[config.mk]
export PLATFORM = asap7
export DESIGN_NAME = gpio_bank
export DESIGN_NICKNAME = d
export VERILOG_FILES = /design/src/rtl/gpio_bank.sv
export SDC_FILE = /design/constraint.sdc
export NUM_CORES = 1
export LEC_CHECK = 0
export BUFFER_PORTS_ARGS = -buffer_cell BUFx2_ASAP7_75t_R
export CORE_MARGIN = 1
export CORE_UTILIZATION = 30
export CORNER = WC
export DETAILED_ROUTE_END_ITERATION = 10
export PLACE_DENSITY = 0.59
export SYNTH_ARGS = -nofsm -noshare
export SYNTH_HDL_FRONTEND = slang
export SYNTH_SLANG_ARGS = --single-unit
[constraint.sdc]
# times in ps, capacitances in fF
create_clock -name clk -period 1175 [get_ports clk]
set_clock_uncertainty 15 [all_clocks]
set_input_delay 235 -clock clk [delete_from_list [all_inputs] [get_ports clk]]
set_output_delay 235 -clock clk [all_outputs]
set_load 10 [all_outputs]
[src/rtl/gpio_bank.sv]
// gpio_bank: bus-mapped GPIO bank with output, direction and synchronized input
// registers plus set/clear/toggle write ports.
// Optional rising-edge interrupts (IE, IFLAG, irq) are built only when the macro
// GPIO_BANK_IRQ_EN is defined; otherwise 0x006/0x007 read as zero and irq is 0.
module gpio_bank #(
    parameter int WIDTH       = 8,
    parameter int SYNC_STAGES = 2
) (
    input  logic             clk,
    input  logic             rst_n,
    input  logic [10:0]      address,
    input  logic [31:0]      data,
    input  logic             rden,
    input  logic             wren,
    input  logic             clken,
    output logic [31:0]      q,
    input  logic [WIDTH-1:0] pin_in,
    output logic [WIDTH-1:0] pin_out,
    output logic [WIDTH-1:0] pin_oe,
    output logic             irq
);

    localparam logic [10:0] ADDR_OUT   = 11'h000;
    localparam logic [10:0] ADDR_DIR   = 11'h001;
    localparam logic [10:0] ADDR_IN    = 11'h002;
    localparam logic [10:0] ADDR_SET   = 11'h003;
    localparam logic [10:0] ADDR_CLR   = 11'h004;
    localparam logic [10:0] ADDR_TGL   = 11'h005;
    localparam logic [10:0] ADDR_IE    = 11'h006;
    localparam logic [10:0] ADDR_IFLAG = 11'h007;

    logic [WIDTH-1:0] out_q;
    logic [WIDTH-1:0] dir_q;
    logic [WIDTH-1:0] in_val;
    logic [WIDTH-1:0] wdata;
    logic [WIDTH-1:0] sync_q [SYNC_STAGES];
    logic [31:0]      rd_word;
    logic             wr_en;
    logic             rd_en;
    logic             data_unused;

    // Bus strobes only count when the access qualifier is high.
    assign wr_en  = clken & wren;
    assign rd_en  = clken & rden;
    assign wdata  = data[WIDTH-1:0];
    assign in_val = sync_q[SYNC_STAGES-1];

    // Upper data bits beyond WIDTH are deliberately ignored.
    assign data_unused = ^data;

    assign pin_out = out_q;
    assign pin_oe  = dir_q;

`ifdef GPIO_BANK_IRQ_EN
    localparam logic [2:0] ARM_MAX = 3'(SYNC_STAGES + 1);

    logic [WIDTH-1:0] ie_q;
    logic [WIDTH-1:0] iflag_q;
    logic [WIDTH-1:0] in_dly_q;
    logic [WIDTH-1:0] edge_hit;
    logic [WIDTH-1:0] w1c_mask;
    logic [2:0]       arm_cnt_q;
    logic             armed;

    // Edges only count once the synchronizer has flushed its post-reset contents.
    assign armed    = (arm_cnt_q == ARM_MAX);
    assign edge_hit = armed ? (in_val & ~in_dly_q) : '0;
    assign w1c_mask = (wr_en && (address == ADDR_IFLAG)) ? wdata : '0;

    // Interrupt state: enables, sticky flags (set beats clear), delayed copy, arm counter.
    always_ff @(posedge clk) begin
        if (!rst_n) begin
            ie_q      <= '0;
            iflag_q   <= '0;
            in_dly_q  <= '0;
            arm_cnt_q <= '0;
        end else begin
            in_dly_q <= in_val;
            if (!armed) begin
                arm_cnt_q <= arm_cnt_q + 3'd1;
            end
            if (wr_en && (address == ADDR_IE)) begin
                ie_q <= wdata;
            end
            iflag_q <= (iflag_q & ~w1c_mask) | edge_hit;
        end
    end

    assign irq = |(iflag_q & ie_q);
`else
    assign irq = 1'b0;
`endif

    // Read mux: zero-extended register contents, zero for write-only or unmapped words.
    always_comb begin
        rd_word = '0;
        case (address)
            ADDR_OUT:   rd_word[WIDTH-1:0] = out_q;
            ADDR_DIR:   rd_word[WIDTH-1:0] = dir_q;
            ADDR_IN:    rd_word[WIDTH-1:0] = in_val;
`ifdef GPIO_BANK_IRQ_EN
            ADDR_IE:    rd_word[WIDTH-1:0] = ie_q;
            ADDR_IFLAG: rd_word[WIDTH-1:0] = iflag_q;
`endif
            default:    rd_word = '0;
        endcase
    end

    // Output and direction registers, including the set/clear/toggle write aliases.
    always_ff @(posedge clk) begin
        if (!rst_n) begin
            out_q <= '0;
            dir_q <= '0;
        end else if (wr_en) begin
            case (address)
                ADDR_OUT: out_q <= wdata;
                ADDR_DIR: dir_q <= wdata;
                ADDR_SET: out_q <= out_q | wdata;
                ADDR_CLR: out_q <= out_q & ~wdata;
                ADDR_TGL: out_q <= out_q ^ wdata;
                default:  ;
            endcase
        end
    end

    // Registered read data; it samples pre-write values so read-during-write returns old data.
    always_ff @(posedge clk) begin
        if (!rst_n) begin
            q <= '0;
        end else if (rd_en) begin
            q <= rd_word;
        end
    end

    // Input synchronizer runs every cycle regardless of bus activity.
    always_ff @(posedge clk) begin
        if (!rst_n) begin
            for (int i = 0; i < SYNC_STAGES; i++) begin
                sync_q[i] <= '0;
            end
        end else begin
            sync_q[0] <= pin_in;
            for (int i = 1; i < SYNC_STAGES; i++) begin
                sync_q[i] <= sync_q[i-1];
            end
        end
    end

endmodule

==> flow_metrics.tcl, run 1 <==
set metrics [dict create \
    ys_ff_latch 40 \
    min_from "sync_q[0][4]$_SDFF_PN0_" \
    vias 2014 \
    diodes 0 \
    syn_area_sq_um 31.2 \
    ios 105 \
    rsz0062_at_grt "false" \
    cts-root-buf "BUFx2" \
    place_hpwl_um 457 \
    required_ps 1222 \
    row_count 37 \
    r2r-start "pin_out[3]$_SDFFE_PN0P_" \
    clkPwrFrac_pct 34.5 \
    startpoint_type "input port" \
    cts_made_buffers 5 \
    synthCells 250 \
    use_m3_pct 8.61 \
    ctsResizeCount 0 \
    synth_top_area_share_pct 37.4 \
    use_m2_pct 10.3 \
    slew-limit-headroom_pct 35.9 \
    holdBufCountCts 0 \
    initial_core_util_pct 30.8 \
    portBuffers 55 \
    drtAntennaViolNets 0 \
    clock_path_buffers 2 \
    routed_wl_um 594 \
    post_synth.cell_area_avg_sq_um 0.125 \
    holdWs_ps 67.2 \
    yosysTopAreaCell "DFFHQNx1" \
    dp_cells 350 \
    finalCriticalPeriod_ps 582 \
    synth.area.top_cells "DFFHQNx1 (37%), BUFx2 (9.8%), OA211x2 (9.4%)" \
    reg2reg_slack_ps 916 \
    overflow 0 \
    setup_viol 0 \
    die_area_sq_um 149 \
    status "complete, no violations" \
    arrival_ps 628 \
    cp-end-kind "flop" \
    swShare_pct 28.1 \
    via_per_inst 5.64 \
    place_congestion 0.526 \
    tns_ps 0 \
    final.fill_count 542 \
    die_h_um 12.2 \
    grt_pass1_vias 1979 \
    ys_types 25 \
    nets 339 \
    p_int_mw 0.0481 \
    grt.total_usage_pct 4.87 \
    drc 0 \
    layoutNonFillerInstCount 357 \
    routedWlPerCell_um 1.66 \
    path_clk_slew_ps 55 \
    power_leakage_nw 438 \
    pwr-share-comb_pct 16.8 \
    grt_max_degree 42 \
    final-hold-violation-count 0 \
    drtIter0Drc 38 \
    clock_latency_ps 83 \
    p_seq_share_pct 48.7 \
    timing.fmax_mhz 1720 \
    drive_above_1_share_pct 45.2 \
    crit_type "in -> reg" \
    postCtsSetupBuffers 0 \
    top_usage_layer "M2" \
    drv_cap 0 \
    crit_path_max_fanout 11 \
    hp-class "reg -> reg" \
    finalMaxSlewViolations 0 \
    cts_sinks 40 \
    ir_drop_v 0.000693 \
    use_m4_pct 2.65 \
    dr.pass1.iters 4 \
    ys_warn_count 1 \
    powerDensity_nw_per_um2 1960 \
    fp.dieW_um 12.2 \
    cts_tree "built" \
    synth-seq-area-share_pct 37.4 \
    cts.htree.levels 2 \
    period_share_pct 49.5 \
    area_delta_synth_final_pct 10.7 \
    worstMarginPinSlew_ps 205 \
    p_sw_mw 0.0190 \
    coreArea_sq_um 101 \
    setup.worst_path.start "address[5]" \
    grt_pass1_wl_um 915 \
]
## critical path, cell delays in order
cell     delay (ps)
BUFx2            24
OR4x1            78
OR5x2           123
NAND2x1          74
OA211x2          60
OA21x2           32
## cell usage in the layout (no fill, tap or decap)
cell and n:
AND2x2 18, AND3x1 10, AND4x1 1, AO32x1 1, AOI211x1 6, BUFx10 1, BUFx2 60, BUFx24 1
DFFHQNx1 40, INVx1 36, NAND2x1 20, NOR2x1 1, NOR3x1 1, OA211x2 25, OA21x2 9, OA22x2 8
OAI21x1 9, OR2x2 2, OR2x4 1, OR2x6 1, OR3x1 1, OR4x1 3, OR5x1 1, OR5x2 2
TIELOx1 25
## per-stage QoR
| step | area (sq um) | total power, mW | worst slack (ps) | utilization (%) |
|---|---|---|---|---|
| floorplan | 32.2 | 0.0446 | 538 | - |
| global placement | 33.5 | 0.0455 | 513 | 33.0 |
| detailed placement | 33.5 | 0.0456 | 507 | 33.0 |
| CTS | 34.5 | 0.0679 | 600 | 34.0 |
| global route | 34.5 | 0.0694 | 597 | 34.0 |
| finish | 34.5 | 0.0675 | 593 | 34.0 |
## Yosys cell counts (all sizes together)
| master | number |
|---|---|
| BUF | 53 |
| DFFHQN | 40 |
| INV | 36 |
| OA211 | 25 |
| NAND2 | 20 |
| AND2 | 18 |
| AND3 | 10 |
| OA21 | 9 |
| OAI21 | 9 |
| OA22 | 8 |
| AOI211 | 6 |
| OR2 | 4 |
| OR4 | 3 |
| OR5 | 3 |
| AND4 | 1 |
| AO32 | 1 |
| NOR2 | 1 |
| NOR3 | 1 |
| OR3 | 1 |
| TIELO | 1 |
## logic make-up after synthesis
kind of cell	share of synthesized area, %
AO/OA/AOI/OAI	23.1
buffers and inverters	20.8
flip-flops	37.4
other	0.140
AND/OR/NAND/NOR	18.6
## sequential cells by signal, summed over array words and instances (netlist names)
register / cells
q: 8
sync_q: 16
pin_oe: 8
pin_out: 8
## cell type report
type | count | area (sq um) | share of cell area (%)
sequential | 40 | 11.7 | 33.8
inverter | 36 | 1.57 | 4.56
clock buffer | 7 | 1.01 | 2.92
tap | 74 | 2.16 | 6.25
tie | 25 | 1.09 | 3.17
timing repair buffer | 55 | 4.01 | 11.6
multi-input combinational | 120 | 13.0 | 37.7
## per-layer routing
| metal | wire length [um] | share of wire, % |
|---|---|---|
| M7 | 0 | 0 |
| M6 | 0 | 0 |
| M5 | 47 | 7.9 |
| M4 | 59 | 9.9 |
| M3 | 250 | 42 |
| M2 | 236 | 40 |
## power groups by stage
| stage | logic (mW) | registers (mW) | clock network (mW) |
|---|---|---|---|
| final | 0.0113 | 0.0329 | 0.0233 |
| after global routing | 0.0118 | 0.0330 | 0.0247 |
| after CTS | 0.0113 | 0.0329 | 0.0236 |
| after global placement | 0.0113 | 0.0342 | 0 |
| after floorplan | 0.0104 | 0.0342 | 0 |
| after detailed placement | 0.0113 | 0.0342 | 0 |
## path summary, 6_finish.rpt
path                         endpoint  cells after the start
min reg2reg  sync_q[0][12]$_SDFF_PN0_                      2
max           pin_out[7]$_SDFFE_PN0P_                      6
min          sync_q[0][12]$_SDFF_PN0_                      2
max reg2reg         q[3]$_SDFFE_PN0P_                      3
Power figures use the tool's default switching activity.
==> inputs of run 2 (changes only) <==
clock period = 590 ps   (was 1175 ps; I/O delays follow)
==> run 2 against run 1 <==
Combinational power rose by 96%. Routed wire length fell by 2.0%. Highest routed layer unchanged. Cell count up 0.28%.
==> flow_metrics.tcl, run 2 (synthesis gave the netlist of run 1 again) <==
set metrics [dict create \
    worstMarginPinSlew_ps 206 \
    postCtsSetupBuffers 0 \
    p_total_mw 0.119 \
    crit_path_max_fanout 11 \
    die_h_um 12.2 \
    cts.htree.levels 2 \
    reg2reg_slack_ps 333 \
    cp_slowest_cell "OR5x2" \
    cts-root-buf "BUFx2" \
    tns_ps 0 \
    initial_core_util_pct 30.8 \
    row_count 37 \
    ff2ff_path_depth 3 \
    via_per_inst 5.55 \
    slew-limit-headroom_pct 35.6 \
    final-hold-violation-count 0 \
    largest-register "sync_q" \
    crit_type "in -> reg" \
    final_common_cell "BUFx2" \
    dr.pass1.iters 3 \
    clock_latency_ps 82 \
    setup_viol 0 \
    cts_made_buffers 5 \
    routed_wl_um 582 \
    holdBufCountCts 0 \
    status "complete, no violations" \
    period_share_pct 78.7 \
    r2r-start "pin_oe[3]$_SDFFE_PN0P_" \
    holdWs_ps 42.9 \
    grt_pass1_vias 1922 \
    path_clk_slew_ps 57 \
    power_leakage_nw 428 \
    grt_max_degree 42 \
    required_ps 631 \
    finalCriticalPeriod_ps 464 \
    cts_sinks 40 \
    drc 0 \
    diodes 0 \
    die_area_sq_um 149 \
    hold_depth 2 \
    fp.dieW_um 12.2 \
    rsz0062_at_grt "false" \
    setup.worst_path.start "address[5]" \
    grt.total_usage_pct 4.74 \
    ios 105 \
    nets 339 \
    area_delta_synth_final_pct 9.40 \
    hp-class "in -> reg" \
    min_to "sync_q[0][2]$_SDFF_PN0_" \
    overflow 0 \
    layout_common_cells "BUFx2 (62), DFFHQNx1 (40), INVx1 (36)" \
    r2r_end "q[3]$_SDFFE_PN0P_" \
    timing.fmax_mhz 2150 \
    cts_tree "built" \
    drtAntennaViolNets 0 \
    drive_above_1_share_pct 45.4 \
    largest_register_ffs 16 \
    vias 1987 \
    portBuffers 55 \
    min_from "pin_in[2]" \
    place_hpwl_um 452 \
    grt_pass1_wl_um 899 \
    ir_drop_v 0.000974 \
    startpoint_type "input port" \
    drtIter0Drc 38 \
    place_congestion 0.525 \
    cp-end-kind "flop" \
    routedWlPerCell_um 1.63 \
    finalMaxSlewViolations 0 \
    coreArea_sq_um 101 \
    drv_cap 0 \
    cp_slowest_stage_delay_ps 123 \
    cp_cell_sequence "BUFx2 -> OR4x1 -> OR5x2 -> NAND2x1 -> OA211x2 -> OA21x2" \
    ctsResizeCount 0 \
    arrival_ps 505 \
    clock_path_buffers 2 \
    powerDensity_nw_per_um2 3480 \
]
-- run 2: changes by cell type in the layout (fill, tap and decap cells not counted), sizes merged --
cell / change
INV: +1
-- run 2: worst max path at each step --
stage                                    to  depth (start not counted)
CTS                 pin_out[0]$_SDFFE_PN0P_                          6
floorplan            pin_oe[6]$_SDFFE_PN0P_                          9
global placement    pin_out[6]$_SDFFE_PN0P_                          6
detailed placement  pin_out[1]$_SDFFE_PN0P_                          6
global route        pin_out[0]$_SDFFE_PN0P_                          6
finish              pin_out[0]$_SDFFE_PN0P_                          6
-- run 2: layout make-up --
cell class / count / area, sq um
fill: 520 / 67.3
multi-input combinational: 120 / 13.0
sequential: 40 / 11.7
timing repair buffer: 55 / 4.01
tap: 74 / 2.16
inverter: 36 / 1.57
tie: 25 / 1.09
clock buffer: 7 / 0.510
clock inverter: 1 / 0.102
-- run 2: metal layers --
layer	GRT usage (%)	vias up	wire, um
M7	0	-	0
M6	0	0	0
M5	2.24	0	43
M4	2.73	38	62
M3	8.28	121	247
M2	10.3	1000	229
M1	-	828	-
-- run 2: metrics by stage --
stage	instance area, sq um	utilization (%)	instances	setup slack [ps]
final	34.1	33.6	358	126
after detailed placement	33.5	33.0	350	41.1
after CTS	34.1	33.6	358	129
after floorplan	32.2	-	274	69.8
after global routing	34.1	33.6	358	118
after global placement	33.5	33.0	350	42.1
-- run 2: worst max-delay path, delay by kind of cell --
kind | cells | cell delay (ps)
AOI/OAI and AO/OA | 2 | 90
buffers and inverters | 1 | 24
and+or+nand+nor | 3 | 272
-- run 2: power by group --
group	switching [mW]	internal [mW]
Combinational	0.0162	0.00571
Clock	0.0208	0.0103
Sequential	0.000859	0.0645
==> inputs of run 3 (changes only) <==
clock period = 440 ps   (was 590 ps; I/O delays follow)
==> run 3 against run 2 <==
Non-clock buffer count grew 10. Sequential share of layout area fell by 1.2 points. Critical endpoint unchanged. Design area is 3.7% higher.
==> flow_metrics.tcl, run 3 (synthesis gave the netlist of run 1 again) <==
set metrics [dict create \
    status "complete, no violations" \
    p_sw_mw 0.0520 \
    hp-class "in -> reg" \
    area_delta_synth_final_pct 13.5 \
    overflow 0 \
    place_ws_ps -35.3 \
    grt_pass1_wl_um 947 \
    postCtsSetupBuffers 0 \
    coreArea_sq_um 101 \
    dr.pass1.iters 2 \
    row_count 37 \
    diodes 0 \
    routedWlPerCell_um 1.63 \
    final-hold-violation-count 0 \
    layoutNonFillerInstCount 368 \
    portBuffers 55 \
    routed_wl_um 600 \
    clock_latency_ps 82 \
    swShare_pct 30.9 \
    final_common_cell "BUFx2" \
    worst_slack_ps 50.1 \
    grt_max_degree 23 \
    place_area_sq_um 34.6 \
    p_seq_share_pct 52.1 \
    cp-end-kind "flop" \
    cts.htree.levels 2 \
    fp.dieW_um 12.2 \
    ctsResizeCount 0 \
    clkPwrFrac_pct 29.8 \
    period_share_pct 88.6 \
    die_h_um 12.2 \
    initial_core_util_pct 30.8 \
    path_clk_slew_ps 59 \
    crit_type "in -> reg" \
    startpoint_type "input port" \
    pwr-share-comb_pct 18.0 \
    arrival_ps 432 \
    cts_made_buffers 5 \
    largest-register "sync_q" \
    cts-root-buf "BUFx2" \
    die_area_sq_um 149 \
    finalCriticalPeriod_ps 390 \
    place_hpwl_um 474 \
    crit_path_max_fanout 8 \
    drv_cap 0 \
    cts_sinks 40 \
    vias 2110 \
    holdBufCountCts 0 \
    worstMarginPinSlew_ps 206 \
    setup_viol 0 \
    postLayoutCoreUtil_pct 34.9 \
    drtIter0Drc 65 \
    largest_register_ffs 16 \
    powerDensity_nw_per_um2 4760 \
    via_per_inst 5.73 \
    place_congestion 0.540 \
    layout_common_cells "BUFx2 (64), DFFHQNx1 (40), INVx1 (36)" \
    p_int_mw 0.116 \
    slew-limit-headroom_pct 35.7 \
    clock_path_buffers 2 \
    final.fill_count 502 \
    drc 0 \
    drive_above_1_share_pct 47.3 \
    ios 105 \
    dp_cells 360 \
    grt_pass1_vias 2087 \
    required_ps 482 \
    ir_drop_v 0.00150 \
    timing.fmax_mhz 2560 \
    drtAntennaViolNets 0 \
    holdWs_ps 10.1 \
    power_leakage_nw 462 \
    cts_tree "built" \
    stdcell_area_sq_um 35.4 \
    rsz0062_at_grt "false" \
    grt.total_usage_pct 4.93 \
    finalMaxSlewViolations 0 \
    nets 349 \
]
## run 3: worst paths after layout
path | to | startpoint | slack [ps] | depth (start not counted)
worst max register to register | q[5]$_SDFFE_PN0P_ | pin_out[5]$_SDFFE_PN0P_ | 184 | 3
worst min register to register | sync_q[0][12]$_SDFF_PN0_ | sync_q[0][4]$_SDFF_PN0_ | 71 | 2
worst max-delay path | pin_out[0]$_SDFFE_PN0P_ | address[9] | 50 | 6
worst min-delay path | sync_q[0][0]$_SDFF_PN0_ | pin_in[0] | 10 | 2
## run 3: stage by stage
stage | TNS, ps | total power [mW]
2_1_floorplan | -322 | 0.119
3_3_place_gp | -412 | 0.122
3_5_place_dp | -529 | 0.122
4_1_cts | 0 | 0.169
5_1_grt | 0 | 0.173
6_report | 0 | 0.168
## run 3: worst max-delay path: stages
cell and delay [ps]:
BUFx2 24, OR4x1 75, OR5x2 95, NAND2x1 58, OA211x2 59, OA21x2 32
## run 3: routing by layer
metal / wire length, um / GRT usage [%] / vias up
M1: - / - / 848
M2: 230 / 10.3 / 1080
M3: 250 / 8.77 / 134
M4: 65 / 2.73 / 48
M5: 54 / 2.71 / 0
M6: 0 / 0 / 0
M7: 0 / 0 / -
## run 3: final cells by class
class | instances | area, sq um | share of cell area, %
Sequential cell | 40 | 11.7 | 33.0
Clock buffer | 7 | 0.685 | 1.94
Clock inverter | 1 | 0.117 | 0.330
Timing Repair Buffer | 65 | 5.09 | 14.4
Tap cell | 74 | 2.16 | 6.10
Multi-Input combinational cell | 120 | 13.0 | 36.8
Tie cell | 25 | 1.09 | 3.09
Inverter | 36 | 1.57 | 4.45
## run 3: power groups by stage
| stage | clock network, mW | registers (mW) | logic [mW] |
|---|---|---|---|
| floorplan | 0 | 0.0912 | 0.0276 |
| global placement | 0 | 0.0913 | 0.0302 |
| detailed placement | 0 | 0.0913 | 0.0303 |
| CTS | 0.0513 | 0.0878 | 0.0303 |
| global route | 0.0537 | 0.0879 | 0.0315 |
| finish | 0.0502 | 0.0878 | 0.0303 |
